## src/rtl/stack_mem_arbiter.sv

```systemverilog
// Shares the single-port stack memory between the CPU stack port and a debug/loader port.
// CPU wins by default; a starvation counter forces a debug grant, and halt mode hands the memory to debug.
module stack_mem_arbiter #(
   parameter int ADDR_W       = 8,
   parameter int DATA_W       = 16,
   parameter int STARVE_LIMIT = 4
) (
   input  logic              i_clock,
   input  logic              i_reset_n,
   input  logic              i_cpu_req,
   input  logic              i_cpu_we,
   input  logic [ADDR_W-1:0] i_cpu_addr,
   input  logic [DATA_W-1:0] i_cpu_wdata,
   output logic              o_cpu_gnt,
   output logic              o_cpu_rvalid,
   output logic [DATA_W-1:0] o_cpu_rdata,
   input  logic              i_dbg_req,
   input  logic              i_dbg_we,
   input  logic [ADDR_W-1:0] i_dbg_addr,
   input  logic [DATA_W-1:0] i_dbg_wdata,
   output logic              o_dbg_gnt,
   output logic              o_dbg_rvalid,
   output logic [DATA_W-1:0] o_dbg_rdata,
   input  logic              i_dbg_halt,
   output logic              o_halted,
   output logic              o_mem_en,
   output logic              o_mem_we,
   output logic [ADDR_W-1:0] o_mem_addr,
   output logic [DATA_W-1:0] o_mem_wdata,
   input  logic [DATA_W-1:0] i_mem_rdata
);

   localparam logic [3:0] LIMIT = 4'(STARVE_LIMIT);

   logic       halted_q;
   logic [3:0] starve_cnt;
   logic       cpu_rvalid_q;
   logic       dbg_rvalid_q;
   logic       cpu_gnt;
   logic       dbg_gnt;

   // Debug wins over a pending CPU request only once it has been denied LIMIT times in a row.
   always_comb begin
      cpu_gnt = 1'b0;
      dbg_gnt = 1'b0;
      if (halted_q) begin
         dbg_gnt = i_dbg_req;
      end else if (i_cpu_req && !(i_dbg_req && (starve_cnt == LIMIT))) begin
         cpu_gnt = 1'b1;
      end else if (i_dbg_req) begin
         dbg_gnt = 1'b1;
      end
   end

   always_comb begin
      o_mem_en    = 1'b0;
      o_mem_we    = 1'b0;
      o_mem_addr  = '0;
      o_mem_wdata = '0;
      if (cpu_gnt) begin
         o_mem_en    = 1'b1;
         o_mem_we    = i_cpu_we;
         o_mem_addr  = i_cpu_addr;
         o_mem_wdata = i_cpu_wdata;
      end else if (dbg_gnt) begin
         o_mem_en    = 1'b1;
         o_mem_we    = i_dbg_we;
         o_mem_addr  = i_dbg_addr;
         o_mem_wdata = i_dbg_wdata;
      end
   end

   always_ff @(posedge i_clock or negedge i_reset_n) begin
      if (!i_reset_n) begin
         halted_q     <= 1'b0;
         starve_cnt   <= 4'd0;
         cpu_rvalid_q <= 1'b0;
         dbg_rvalid_q <= 1'b0;
      end else begin
         halted_q     <= i_dbg_halt;
         cpu_rvalid_q <= cpu_gnt & ~i_cpu_we;
         dbg_rvalid_q <= dbg_gnt & ~i_dbg_we;
         if (dbg_gnt || !i_dbg_req) begin
            starve_cnt <= 4'd0;
         end else if (cpu_gnt && (starve_cnt != LIMIT)) begin
            starve_cnt <= starve_cnt + 4'd1;
         end
      end
   end

   assign o_cpu_gnt    = cpu_gnt;
   assign o_dbg_gnt    = dbg_gnt;
   assign o_cpu_rvalid = cpu_rvalid_q;
   assign o_dbg_rvalid = dbg_rvalid_q;
   assign o_cpu_rdata  = i_mem_rdata;
   assign o_dbg_rdata  = i_mem_rdata;
   assign o_halted     = halted_q;

endmodule

```

## config.mk

```make
export PLATFORM = ihp-sg13g2
export DESIGN_NAME = stack_mem_arbiter
export DESIGN_NICKNAME = d
export VERILOG_FILES = /design/src/rtl/stack_mem_arbiter.sv
export SDC_FILE = /design/constraint.sdc
export NUM_CORES = 1
export LEC_CHECK = 0
export ABC_AREA = 1
export BUFFER_PORTS_ARGS = -buffer_cell sg13g2_buf_2
export CAP_MARGIN = 5
export CORE_MARGIN = 35
export CORE_UTILIZATION = 30
export DETAILED_ROUTE_END_ITERATION = 16
export PLACE_DENSITY_LB_ADDON = 0.12
export SLEW_MARGIN = 10
export SYNTH_ARGS = -nofsm -noshare
export SYNTH_HDL_FRONTEND = slang
export SYNTH_SLANG_ARGS = --single-unit
```

## constraint.sdc

```tcl
create_clock -name i_clock -period 0.8 [get_ports i_clock]
set_input_delay 0.08 -clock i_clock [delete_from_list [all_inputs] [get_ports i_clock]]
set_output_delay 0.08 -clock i_clock [all_outputs]
set_load 0.005 [all_outputs]
```

## ihp-sg13g2_excerpts/config.mk

```make
# Some lines of ihp-sg13g2/config.mk
# A value set with ?= is a default, which the design's own settings replace.
export DONT_USE_CELLS += \
sg13g2_lgcp_1 \
sg13g2_sighold \
sg13g2_slgcp_1 \
sg13g2_dfrbp_2
export IO_PLACER_V ?= Metal2
export IO_PLACER_H ?= Metal3
export CORE_MARGIN ?= 17.5
export PLACE_DENSITY ?= 0.65
export MIN_ROUTING_LAYER    ?= Metal2
export MAX_ROUTING_LAYER    ?= Metal5
```

## ihp-sg13g2_excerpts/tech.lef

```lef
# Some lines of ihp-sg13g2/lef/sg13g2_tech.lef
LAYER Metal1
  TYPE ROUTING ;
  DIRECTION HORIZONTAL ;
  PITCH 0.42 ;
  WIDTH 0.16 ;
END Metal1
LAYER Metal2
  TYPE ROUTING ;
  DIRECTION VERTICAL ;
  PITCH 0.48 ;
  WIDTH 0.20 ;
END Metal2
LAYER Metal3
  TYPE ROUTING ;
  DIRECTION HORIZONTAL ;
  PITCH 0.42 ;
  WIDTH 0.20 ;
END Metal3
LAYER Metal4
  TYPE ROUTING ;
  DIRECTION VERTICAL ;
  PITCH 0.48 ;
  WIDTH 0.20 ;
END Metal4
LAYER Metal5
  TYPE ROUTING ;
  DIRECTION HORIZONTAL ;
  PITCH 0.42 ;
  WIDTH 0.20 ;
END Metal5
# Some lines of ihp-sg13g2/lef/sg13g2_stdcell.lef
SITE CoreSite
  CLASS CORE ;
  SIZE 0.48 BY 3.78 ;
END CoreSite
```

## ihp-sg13g2_excerpts/setRC.tcl

```tcl
# Some lines of ihp-sg13g2/setRC.tcl
# Resistance in kohm and capacitance in pF, per um of wire. Final timing uses extracted values instead.
set_layer_rc -layer Metal2 -resistance 2.53519E-03 -capacitance 1.69121E-04
set_layer_rc -layer Metal3 -resistance 1.54329E-03 -capacitance 1.82832E-04
set_layer_rc -layer Metal4 -resistance 6.31424E-04 -capacitance 1.66454E-04
set_layer_rc -layer Metal5 -resistance 6.84051E-04 -capacitance 8.57431E-05
set_wire_rc -signal -resistance 2.07259E-03 -capacitance 1.73072E-04
set_wire_rc -clock -resistance 2.48603E-03 -capacitance 1.44812E-04
```

## ihp-sg13g2_excerpts/cells.lib

```liberty
/* Excerpt of the cell library that the flow read, with its values unchanged. Cells: for some kinds
   of gate, the type with the most instances after synthesis of run 1. It also covers part of the
   worst setup path after layout of run 1. Some of that path's arcs have their delay table, in full.
   Further tables are examples, with their first few index points only. Other cells, attributes and
   tables are omitted. */
/* ihp-sg13g2/lib/sg13g2_stdcell_typ_1p20V_25C.lib */
library (sg13g2_stdcell_typ_1p20V_25C) {
  delay_model : table_lookup;
  capacitive_load_unit (1,pf);
  leakage_power_unit : "1pW";
  time_unit : "1ns";
  voltage_unit : "1V";
  input_threshold_pct_fall : 50;
  input_threshold_pct_rise : 50;
  nom_temperature : 25;
  nom_voltage : 1.2;
  output_threshold_pct_fall : 50;
  output_threshold_pct_rise : 50;
  slew_lower_threshold_pct_fall : 20;
  slew_lower_threshold_pct_rise : 20;
  slew_upper_threshold_pct_fall : 80;
  slew_upper_threshold_pct_rise : 80;
  operating_conditions (sg13g2_stdcell_typ_1p20V_25C) {
    process : 1;
    temperature : 25;
    voltage : 1.2;
  }
  power_lut_template (POWER_7x7ds1) {
    variable_1 : input_transition_time;
    variable_2 : total_output_net_capacitance;
  }
  lu_table_template (TIMING_DELAY_7x7ds1) {
    variable_1 : input_net_transition;
    variable_2 : total_output_net_capacitance;
  }
  cell (sg13g2_buf_1) {
    area : 7.2576;
    cell_leakage_power : 110.317;
    pin (X) {
      direction : "output";
      function : "A";
    }
    pin (A) {
      direction : "input";
      capacitance : 0.00226339;
    }
  }
  cell (sg13g2_buf_2) {
    area : 9.072;
    pin (X) {
      direction : "output";
      function : "A";
      timing () {
        related_pin : "A";
        timing_sense : positive_unate;
        timing_type : combinational;
        cell_fall (TIMING_DELAY_7x7ds1) {
          index_1 ("0.0186, 0.0966, 0.174, 0.3294, 0.6408, 1.263, 2.5074");
          index_2 ("0.001, 0.0468, 0.078, 0.1296, 0.216, 0.36, 0.6");
          values ( \
            "0.0610477, 0.122568, 0.157706, 0.215185, 0.311077, 0.470558, 0.736255", \
            "0.0973287, 0.160149, 0.195372, 0.252816, 0.348678, 0.508213, 0.773823", \
            "0.121182, 0.185907, 0.221283, 0.278717, 0.374545, 0.533945, 0.799671", \
            "0.154834, 0.224317, 0.259635, 0.317004, 0.4127, 0.572011, 0.837483", \
            "0.200369, 0.278554, 0.314848, 0.371552, 0.466412, 0.625818, 0.890958", \
            "0.25536, 0.348347, 0.386094, 0.442896, 0.537948, 0.696205, 0.961124", \
            "0.323575, 0.436744, 0.478766, 0.539276, 0.635419, 0.794093, 1.05872" \
          );
        }
      }
    }
    pin (A) {
      direction : "input";
      capacitance : 0.00261926;
    }
  }
  cell (sg13g2_dfrbpq_1) {
    area : 48.9888;
    cell_leakage_power : 510.516;
    pin (Q) {
      direction : "output";
      function : "IQ";
    }
    pin (CLK) {
      direction : "input";
      capacitance : 0.00276968;
    }
    pin (D) {
      direction : "input";
      capacitance : 0.00141962;
    }
    pin (RESET_B) {
      direction : "input";
      capacitance : 0.00508666;
    }
    ff (IQ,IQN) {
      clear : "RESET_B'";
      clocked_on : "CLK";
      next_state : "D";
    }
  }
  cell (sg13g2_inv_4) {
    area : 10.8864;
    pin (Y) {
      direction : "output";
      function : "!(A)";
      timing () {
        related_pin : "A";
        timing_sense : negative_unate;
        timing_type : combinational;
        cell_fall (TIMING_DELAY_7x7ds1) {
          index_1 ("0.0186, 0.0966, 0.174, 0.3294, 0.6408, 1.263, 2.5074");
          index_2 ("0.001, 0.0936, 0.156, 0.2592, 0.432, 0.72, 1.2");
          values ( \
            "0.0162646, 0.0721143, 0.106943, 0.164463, 0.260761, 0.421334, 0.688736", \
            "0.0319803, 0.117677, 0.155566, 0.214491, 0.310953, 0.471342, 0.73874", \
            "0.0399339, 0.151627, 0.196367, 0.260684, 0.359729, 0.520436, 0.787565", \
            "0.0498548, 0.202455, 0.260076, 0.338028, 0.4494, 0.616963, 0.884761", \
            "0.0632911, 0.277363, 0.355427, 0.458509, 0.59727, 0.791468, 1.07765", \
            "0.0809626, 0.381209, 0.492814, 0.63427, 0.822692, 1.06998, 1.41155", \
            "0.10351, 0.516585, 0.67809, 0.883321, 1.14304, 1.48649, 1.93155" \
          );
        }
      }
    }
    pin (A) {
      direction : "input";
      capacitance : 0.0112211;
    }
  }
  cell (sg13g2_nand2_1) {
    area : 7.2576;
    pin (Y) {
      direction : "output";
      function : "!(A*B)";
      timing () {
        related_pin : "B";
        timing_sense : negative_unate;
        timing_type : combinational;
        cell_fall (TIMING_DELAY_7x7ds1) {
          index_1 ("0.0186, 0.0966, 0.174, 0.3294, 0.6408, 1.263, 2.5074");
          index_2 ("0.001, 0.0234, 0.039, 0.0648, 0.108, 0.18, 0.3");
          values ( \
            "0.0350609, 0.128175, 0.191859, 0.297118, 0.473446, 0.766725, 1.25585", \
            "0.0596944, 0.16506, 0.229528, 0.335047, 0.5114, 0.805367, 1.2942", \
            "0.0739712, 0.196359, 0.264002, 0.370969, 0.547623, 0.84148, 1.33094", \
            "0.0923331, 0.247586, 0.323694, 0.43819, 0.618674, 0.913244, 1.40263", \
            "0.116725, 0.327295, 0.421046, 0.55329, 0.750662, 1.05624, 1.54838", \
            "0.151386, 0.445147, 0.56843, 0.735453, 0.970356, 1.31214, 1.83084", \
            "0.202186, 0.606791, 0.781096, 1.00635, 1.30755, 1.72415, 2.31785" \
          );
        }
      }
    }
    pin (A) {
      direction : "input";
      capacitance : 0.00288593;
    }
    pin (B) {
      direction : "input";
      capacitance : 0.00297812;
    }
  }
  cell (sg13g2_nand2_2) {
    area : 10.8864;
    cell_leakage_power : 160.595;
    pin (Y) {
      direction : "output";
      function : "!(A*B)";
      internal_power () {
        related_pin : "B";
        rise_power (POWER_7x7ds1) {
          index_1 ("0.0186, 0.0966");
          index_2 ("0.001, 0.0468, 0.078");
          values ( \
            "0.0038376, 0.00416932, 0.00411242", \
            "0.00355756, 0.00389618, 0.0039378" \
          );
        }
      }
    }
    pin (A) {
      direction : "input";
      capacitance : 0.00559162;
    }
    pin (B) {
      direction : "input";
      capacitance : 0.00571313;
    }
  }
  cell (sg13g2_nor2_1) {
    area : 7.2576;
    cell_leakage_power : 82.9235;
    pin (Y) {
      direction : "output";
      function : "!(A+B)";
    }
    pin (A) {
      direction : "input";
      capacitance : 0.00304068;
    }
    pin (B) {
      direction : "input";
      capacitance : 0.00291906;
    }
  }
}
```

# --- Word level (Yosys, flattened, before mapping) ---
# Index checks and enable logic that the tools add are counted.
totals:
  ff_bits: 7
  out_inout_bits: 63
op_classes:
  addsub: 1
  bitwise_logic: 4
  mux: 15
  n_reduce_logical: 7
  eq_ne: 2
op_table:
  columns: ["operator", "count"]
  rows:
  - ["16-bit two-way mux", 2]
  - ["8-bit two-way mux", 2]
  - ["1-bit two-way mux", 9]
  - ["4-bit two-way mux", 2]
  - ["4-bit by 1-bit adder with 4-bit output (second input constant)", 1]
  - ["4-bit by 3-bit equality test with 1-bit output (second input constant)", 1]
  - ["4-bit by 3-bit != test with 1-bit output (second input constant)", 1]
  - ["1-bit logical AND", 3]
  - ["1-bit bitwise AND", 2]
  - ["1-bit zero test", 2]
  - ["1-bit NOT", 2]
  - ["2-bit nonzero test", 1]
  - ["1-bit logical OR", 1]

# --- Longest topological paths before layout ---
# Gate-level depths: netlist of run 1.
depth:
  word_depth: 9
  mapped_depth: 7
  depth_no_buf: 6

# --- Worst setup path after synthesis of run 1 ---
# OpenSTA, ideal clock, no wires.
synth_path:
  path_type: "register to register"
  startpoint: "reg starve_cnt[2]"
  endpoint: "reg dbg_rvalid_q (netlist: o_dbg_rvalid)"
  slack_ps: -4
  setup_ps: 114
  required_time_ps: 686
  arrival_ps: 691
  synth_period_minus_slack_ps: 804
  stages_incl_launch_ff: 8
  path_cell_list: "dfrbpq_1 -> inv_4 -> nor2_2 -> nand2_2 -> a21oi_2 -> buf_8 -> nand2b_2 -> inv_2"
synth_via:
  elab_chain_len: 7
synth_rtl:
  columns: ["element", "line", "text"]
  rows:
  - ["start: declaration", "36", "logic [3:0] starve_cnt;"]
  - ["start signal: assignment", "86", "starve_cnt <= starve_cnt + 4'd1;"]
  - ["4-bit by 3-bit equality test with 1-bit output", "48", "end else if (i_cpu_req && !(i_dbg_req && (starve_cnt == LIMIT))) begin"]
  - ["1-bit logical AND", "48", null]
  - ["1-bit zero test", "48", null]
  - ["1-bit logical AND", "48", null]
  - ["1-bit two-way mux", "48", null]
  - ["1-bit two-way mux", "46", "if (halted_q) begin"]
  - ["net o_dbg_gnt", "21", "output logic o_dbg_gnt,"]
  - ["1-bit bitwise AND", "82", "dbg_rvalid_q <= dbg_gnt & ~i_dbg_we;"]
  - ["end signal: assignment", "82", null]
  - ["end: declaration", "38", "logic dbg_rvalid_q;"]
# The timed path passes the listed nets, and every way through them passes these cells.
# A chain may end at the register's enable or synchronous reset.

# --- Worst setup path after layout of run 1 ---
layout_path:
  startpoint: "reg starve_cnt[2]"
  endpoint: "out o_mem_addr[2]"
layout_via:
  elab_chain_len: 8
  word_cells_on_any_way: 10
layout_rtl:
  columns: ["element", "line", "text"]
  rows:
  - ["4-bit by 3-bit equality test with 1-bit output *", "48", null]
  - ["1-bit logical AND *", "48", null]
  - ["1-bit zero test *", "48", null]
  - ["1-bit logical AND *", "48", null]
  - ["1-bit two-way mux", "48", null]
  - ["1-bit two-way mux", "46", null]
  - ["8-bit two-way mux", "65", "end else if (dbg_gnt) begin"]
  - ["8-bit two-way mux *", "60", "if (cpu_gnt) begin"]
  - ["end: declaration", "28", "output logic [ADDR_W-1:0] o_mem_addr,"]
# Every way passes the cells marked *; elsewhere a longest branch is shown, timed or not.

# --- The excerpt's cells in the synthesized netlist of run 1 ---
synth_cell_usage:
  columns: ["cell", "count", "area_um2"]
  rows:
  - ["nand2_2", 37, 402.8]
  - ["buf_1", 34, 246.8]
  - ["nand2_1", 16, 116.1]
  - ["dfrbpq_1", 7, 342.9]
  - ["nor2_1", 5, 36.3]
  - ["buf_2", 3, 27.2]
  - ["inv_4", 1, 10.9]
  - ["other types (11)", 45, 459.0]
  - ["total", 148, 1642.0]

# --- Slew, load and delay along the final worst setup path of run 1 ---
# With extracted wires. A load is pins plus wire; the timer also models wire resistance, so a delay can differ from the table's value at that load.
layout_launch:
  path_type: "register to output"
  launch_clk_at_ns: 0.1650
layout_path_arcs:
  columns: ["cell", "pins", "edges", "input_wire_delay_ns", "input_slew_ns", "fanout", "load_cap_pF", "cell_delay_ns", "out_arrival_ns"]
  rows:
  - ["dfrbpq_2", "CLK to Q", "rise to rise", 0.0000, 0.0347, 2, 0.0148, 0.1968, 0.3618]
  - ["inv_4", "A to Y", "rise to fall", 0.0001, 0.0432, 2, 0.0091, 0.0269, 0.3888]
  - ["nor2_2", "B to Y", "fall to rise", 0.0000, 0.0171, 2, 0.0117, 0.0632, 0.4521]
  - ["nand3_1", "B to Y", "rise to fall", 0.0001, 0.0650, 2, 0.0090, 0.1188, 0.5710]
  - ["buf_2", "A to X", "fall to fall", 0.0001, 0.1015, 2, 0.0122, 0.1142, 0.6853]
  - ["buf_8", "A to X", "fall to fall", 0.0001, 0.0333, 8, 0.0344, 0.0816, 0.7670]
  - ["nand3_1", "A to Y", "fall to rise", 0.0006, 0.0280, 1, 0.0081, 0.0495, 0.8171]
  - ["nand2_1", "B to Y", "rise to fall", 0.0001, 0.0525, 1, 0.0050, 0.0634, 0.8806]
  - ["buf_2", "A to X", "fall to fall", 0.0000, 0.0423, 1, 0.0114, 0.0861, 0.9668]
layout_path_end:
  arrival_ns: 0.9670
  required_time_ns: 0.7200
  slack_ns: -0.2470

==> flow_metrics.tcl, run 1 <==
set metrics [dict create \
    status "finished, violations left" \
    failed_checks "negative setup slack" \
    antenna_found_initial 0 \
    routed_wl_mm 6.89 \
    yosysMostFrequentCell "nand2_2" \
    cts-root-buf "buf_4" \
    yosysSeqAreaShare 0.209 \
    rsz0062_at_grt "yes" \
    via_per_inst 4.72 \
    fin_cells 239 \
    cp_max_fo 8 \
    gp_congestion 0.610 \
    ant_nets 0 \
    drv_fanout 0 \
    drc 0 \
    required_ns 0.72 \
    swShare 0.235 \
    worstSetupPathType "flop to primary output" \
    crit_path_start "starve_cnt[2]" \
    synth_area_um2 1640 \
    worst_pin_slew_ns 0.110 \
    power.density_nw_per_um2 411 \
    port_buffers 85 \
    cap_viol_max_count 0 \
    grt_max_degree 9 \
    slew_viol_final 0 \
    finalWorstPathRequiredPeriod_ns 1.05 \
    power_frac_clock 0.200 \
    switching_power_mw 0.269 \
    syn_to_final_growth_pct 69.6 \
    design.core.area_um2 5030 \
    die-area_um2 20700 \
    cp_num_buf_inv 4 \
    dp.cells 220 \
    clock_skew_ns 0.00162 \
    die_w_um 144 \
    yosys-top-cells-area "nand2_2, dfrbpq_1, buf_1" \
    fmax_mhz 955 \
    ios 134 \
    synth_cells 148 \
    cp_slowest_cell "dfrbpq_2" \
    cp_top_family "buffers and inverters" \
    synthTopCellsByCount "nand2_2, buf_1, nand3_1" \
    vdd_ir_drop_max_v 0.00395 \
    grt.total_usage 0.0440 \
    wl_per_cell_um 28.8 \
    clkSlewWorstSetupHoldPaths_ns 0.03 \
    synth_largest_area_cell "nand2_2" \
    grt_pass1_wl_mm 9.23 \
    yosys_warnings 1 \
    power_frac_seq 0.424 \
    clock_sinks 7 \
    cts_buffers 3 \
    start_util 0.326 \
    p_int_mw 0.876 \
    yosysUniqueCellTypes 18 \
    syn_avg_cell_area_um2 11.1 \
    fin_ws_ns -0.247 \
    synth_flop_cell "dfrbpq_1" \
    critPathLaunchType "flop" \
    yosysTopAreaCellShare 0.245 \
    combPwrFrac 0.376 \
    cts_tree "built" \
    first_global_vias 1192 \
    endpoint_kind "primary output" \
    layout-drive-gt1-share 0.728 \
    slew_headroom 0.956 \
    fin_nets 311 \
    taps 0 \
    setup_violations 31 \
    dp_hpwl_mm 6.04 \
    htreeDepth 1 \
    first_pass_iters 4 \
    diodes 0 \
    grt.overflow.total 0 \
    power_mw 1.15 \
    p_leak_nw 165 \
    ys_ff_latch 7 \
    hold_path_startpoint "i_cpu_we" \
    hold_viol_final 0 \
    worstHoldPathType "primary input to flop" \
    row_count 18 \
    r2r_start "starve_cnt[2]" \
    num_vias 1128 \
    synthesis.nets 219 \
    drtIter0Drc 33 \
    cp.arrival_ns 0.97 \
    path_cells "inv_4 > nor2_2 > nand3_1 > buf_2 > buf_8 > nand3_1 > nand2_1 > buf_2" \
    finalCritPeriodShare 1.31 \
    clock_latency_ns 0.17 \
    max_stage_delay_ns 0.20 \
    cts_buffer_depth 2 \
    chipHeight_um 144 \
]
[cells by family after synthesis]
group / after synthesis / share of synthesized area
simple gates: 92 / 0.533
compound gates: 2 / 0.0144
xor+xnor: 1 / 0.00884
flops: 7 / 0.209
buf+inv: 46 / 0.235
[registers in the layout, indices dropped and copies added, names as in the netlist]
name and count:
starve_cnt 4, o_cpu_rvalid 1, o_halted 1, o_dbg_rvalid 1
[timing repair]
item | CTS | global route
pin swaps | 11 | 14
setup buffers | 13 | 6
endpoints found under the hold margin | 0 | 1
hold buffers | 0 | 1
resized for setup | 22 | 10
endpoints found under the setup margin | 30 | 32
[area by class of cell]
type                    instances  area (um^2)
clock buffers                   3         43.5
clock inverters                 1         5.44
repair buffers                127         1370
inverters                       6         43.5
fillers                       306         2240
multi-input cells              95          974
flip-flops and latches          7          348
[stage by stage]
| stage | hold slack, ns | utilization | TNS, ns | area [um^2] | setup slack, ns |
|---|---|---|---|---|---|
| finish | 0.0361 | 0.554 | -6.20 | 2790 | -0.247 |
| global route | 0.0271 | 0.554 | -8.26 | 2790 | -0.317 |
| CTS | 0.00109 | 0.536 | -6.78 | 2700 | -0.256 |
| detailed placement | 0.160 | 0.484 | -1.28 | 2440 | -0.0809 |
| global placement | 0.160 | 0.484 | -0.955 | 2440 | -0.0465 |
| floorplan | 0.112 | - | 0 | 1640 | 0.00109 |
[routing by layer]
metal   up-vias  wire (um)  track usage
Metal1      625          -            -
Metal2      473       3130       0.0930
Metal3       30       3660       0.0815
Metal4        0        104      0.00265
Metal5        -          0            0
[path summary, 6_finish.rpt]
path	to	slack, ns	cells after the start
setup reg to reg	starve_cnt[1]	-0.02	8
setup / recovery	o_mem_addr[2]	-0.25	8
hold reg to reg	starve_cnt[0]	0.36	2
hold / removal	o_cpu_rvalid	0.04	2
min in group asynchronous	starve_cnt[0]	0.15	1
max in group asynchronous	starve_cnt[1]	0.62	1
[power groups by stage]
stage | clock (mW) | combinational [mW] | sequential, mW
after floorplan | 0 | 0.172 | 0.490
after global placement | 0 | 0.377 | 0.489
after detailed placement | 0 | 0.385 | 0.489
after CTS | 0.232 | 0.422 | 0.484
after global routing | 0.253 | 0.465 | 0.485
final | 0.230 | 0.431 | 0.485
[layout by cell type, fill, tap and decap left out]
cell,count
a21oi_2,1
buf_1,19
buf_16,3
buf_2,94
buf_4,4
buf_8,9
dfrbpq_1,4
dfrbpq_2,3
dlygate4sd3_1,1
inv_1,3
inv_2,3
inv_4,1
nand2_1,6
nand2_2,47
nand2b_1,1
nand2b_2,1
nand3_1,27
nor2_1,2
nor2_2,6
nor3_2,2
o21ai_1,1
xnor2_1,1
No activity file was read; power rests on OpenSTA's default activity.
==> run 2, diff against run 1 <==
==> constraint.sdc (replaced) <==
create_clock -name i_clock -period 0.9 [get_ports i_clock]
set_input_delay 0.09 -clock i_clock [delete_from_list [all_inputs] [get_ports i_clock]]
set_output_delay 0.09 -clock i_clock [all_outputs]
set_load 0.005 [all_outputs]
==> flow_metrics.tcl, run 2 (synthesis gave the netlist of run 1 again) <==
set metrics [dict create \
    first_pass_iters 4 \
    htreeDepth 1 \
    cp.arrival_ns 0.98 \
    dp_hpwl_mm 5.95 \
    layout_common_cells "buf_2, nand2_2, nand3_1" \
    max_stage_delay_ns 0.20 \
    antenna_found_initial 0 \
    finalCritPeriodShare 1.19 \
    clock_sinks 7 \
    via_per_inst 4.80 \
    p_leak_nw 175 \
    critPathLaunchType "flop" \
    r2r_start "o_halted" \
    row_count 18 \
    metal3_length_mm 3.67 \
    taps 0 \
    endpoint_kind "primary output" \
    status "finished, violations left" \
    final_common_cell "buf_2" \
    finalWorstPathRequiredPeriod_ns 1.07 \
    diodes 0 \
    failed_checks "negative setup slack" \
    cts-root-buf "buf_4" \
    crit_path_start "starve_cnt[2]" \
    slew_headroom 0.935 \
    cp_max_fo 6 \
    clock_skew_ns 0.00300 \
    clock_latency_ns 0.16 \
    worstSetupPathType "flop to primary output" \
    worstHoldPathType "primary input to flop" \
    hold_viol_final 0 \
    start_util 0.326 \
    gp_congestion 0.611 \
    chipHeight_um 144 \
    cp_top_family "buffers and inverters" \
    worst_pin_slew_ns 0.162 \
    fin_nets 299 \
    power.density_nw_per_um2 383 \
    grt_pass1_wl_mm 8.86 \
    num_vias 1090 \
    cap_viol_max_count 0 \
    ios 134 \
    dp.cells 210 \
    cts_tree "built" \
    slew_viol_final 0 \
    cp.depth 8 \
    required_ns 0.81 \
    wl_metal2_mm 2.77 \
    drtIter0Drc 44 \
    path_cells "inv_4 > nor2_2 > nand3_1 > buf_4 > buf_2 > nand3_1 > nand2_2 > buf_2" \
    cts_buffers 3 \
    grt.overflow.total 0 \
    first_global_vias 1176 \
    syn_to_final_growth_pct 56.8 \
    fin_cells 227 \
    grt.total_usage 0.0416 \
    grt_max_degree 9 \
    drv_fanout 0 \
    cp_slowest_cell "dfrbpq_2" \
    cts_buffer_depth 2 \
    wl_per_cell_um 29.0 \
    rsz0062_at_grt "yes" \
    fin_ws_ns -0.172 \
    die-area_um2 20700 \
    hold_path_startpoint "i_dbg_halt" \
    ant_nets 0 \
    ctsHoldBuffers 0 \
    design.core.area_um2 5030 \
    wl_metal4_um 149 \
    regMostFlops "starve_cnt" \
    clkSlewWorstSetupHoldPaths_ns 0.03 \
    drc 0 \
    cp_num_buf_inv 4 \
    layout-drive-gt1-share 0.683 \
    dp_slack_ns -0.0284 \
    vdd_ir_drop_max_v 0.00355 \
    die_w_um 144 \
    setup_violations 27 \
    min_path_cells 1 \
    power_mw 0.987 \
    routed_wl_mm 6.59 \
    port_buffers 85 \
    r2r_cells 4 \
    fmax_mhz 933 \
    largest_register_ffs 4 \
]
run 2: repair_timing:
action,CTS,global route
cloned,0,0
setup buffers,10,4
gates resized for setup,9,14
endpoints found under the setup margin,27,31
pin swaps,8,5
run 2: report_power, final:
group / internal [mW] / switching (mW)
registers: 0.428 / 0.00245
logic: 0.208 / 0.151
clock network: 0.125 / 0.0720
run 2: per-layer routing:
metal | vias up | GRT usage | share of wire
Metal5 | - | 0 | 0
Metal4 | 0 | 0.00398 | 0.023
Metal3 | 32 | 0.0810 | 0.56
Metal2 | 461 | 0.0815 | 0.42
Metal1 | 597 | - | -
run 2: layout make-up:
class	count	area (um^2)
Clock inverter	1	5.44
Multi-Input combinational cell	95	927
Inverter	6	41.7
Timing Repair Buffer	115	1210
Clock buffer	3	43.5
Sequential cell	7	345
Fill cell	316	2450
run 2: through the flow:
| step | area (um^2) | hold WS (ns) | setup TNS, ns | utilization |
|---|---|---|---|---|
| 2_1_floorplan | 1640 | 0.122 | 0 | - |
| 3_3_place_gp | 2270 | 0.180 | -0.0792 | 0.452 |
| 3_5_place_dp | 2270 | 0.180 | -0.332 | 0.452 |
| 4_1_cts | 2440 | 0.0111 | -4.28 | 0.486 |
| 5_1_grt | 2570 | 0.00437 | -6.27 | 0.512 |
| 6_report | 2570 | 0.0155 | -4.05 | 0.512 |
run 2: final timing paths:
| kind | endpoint | slack, ns |
|---|---|---|
| min in group asynchronous | starve_cnt[2] | 0.17 |
| worst max register to register | starve_cnt[2] | 0.06 |
| max in group asynchronous | starve_cnt[0] | 0.71 |
| worst max-delay path | o_mem_wdata[7] | -0.17 |
| worst min-delay path | o_halted | 0.02 |
| worst min register to register | starve_cnt[3] | 0.34 |
run 2: worst register-to-register path, delay by kind of cell, from the launching register on:
kind	cells	stage delay, ns
AND/OR/NAND/NOR	3	0.40
flip-flops	1	0.19
buffers and inverters	1	0.11
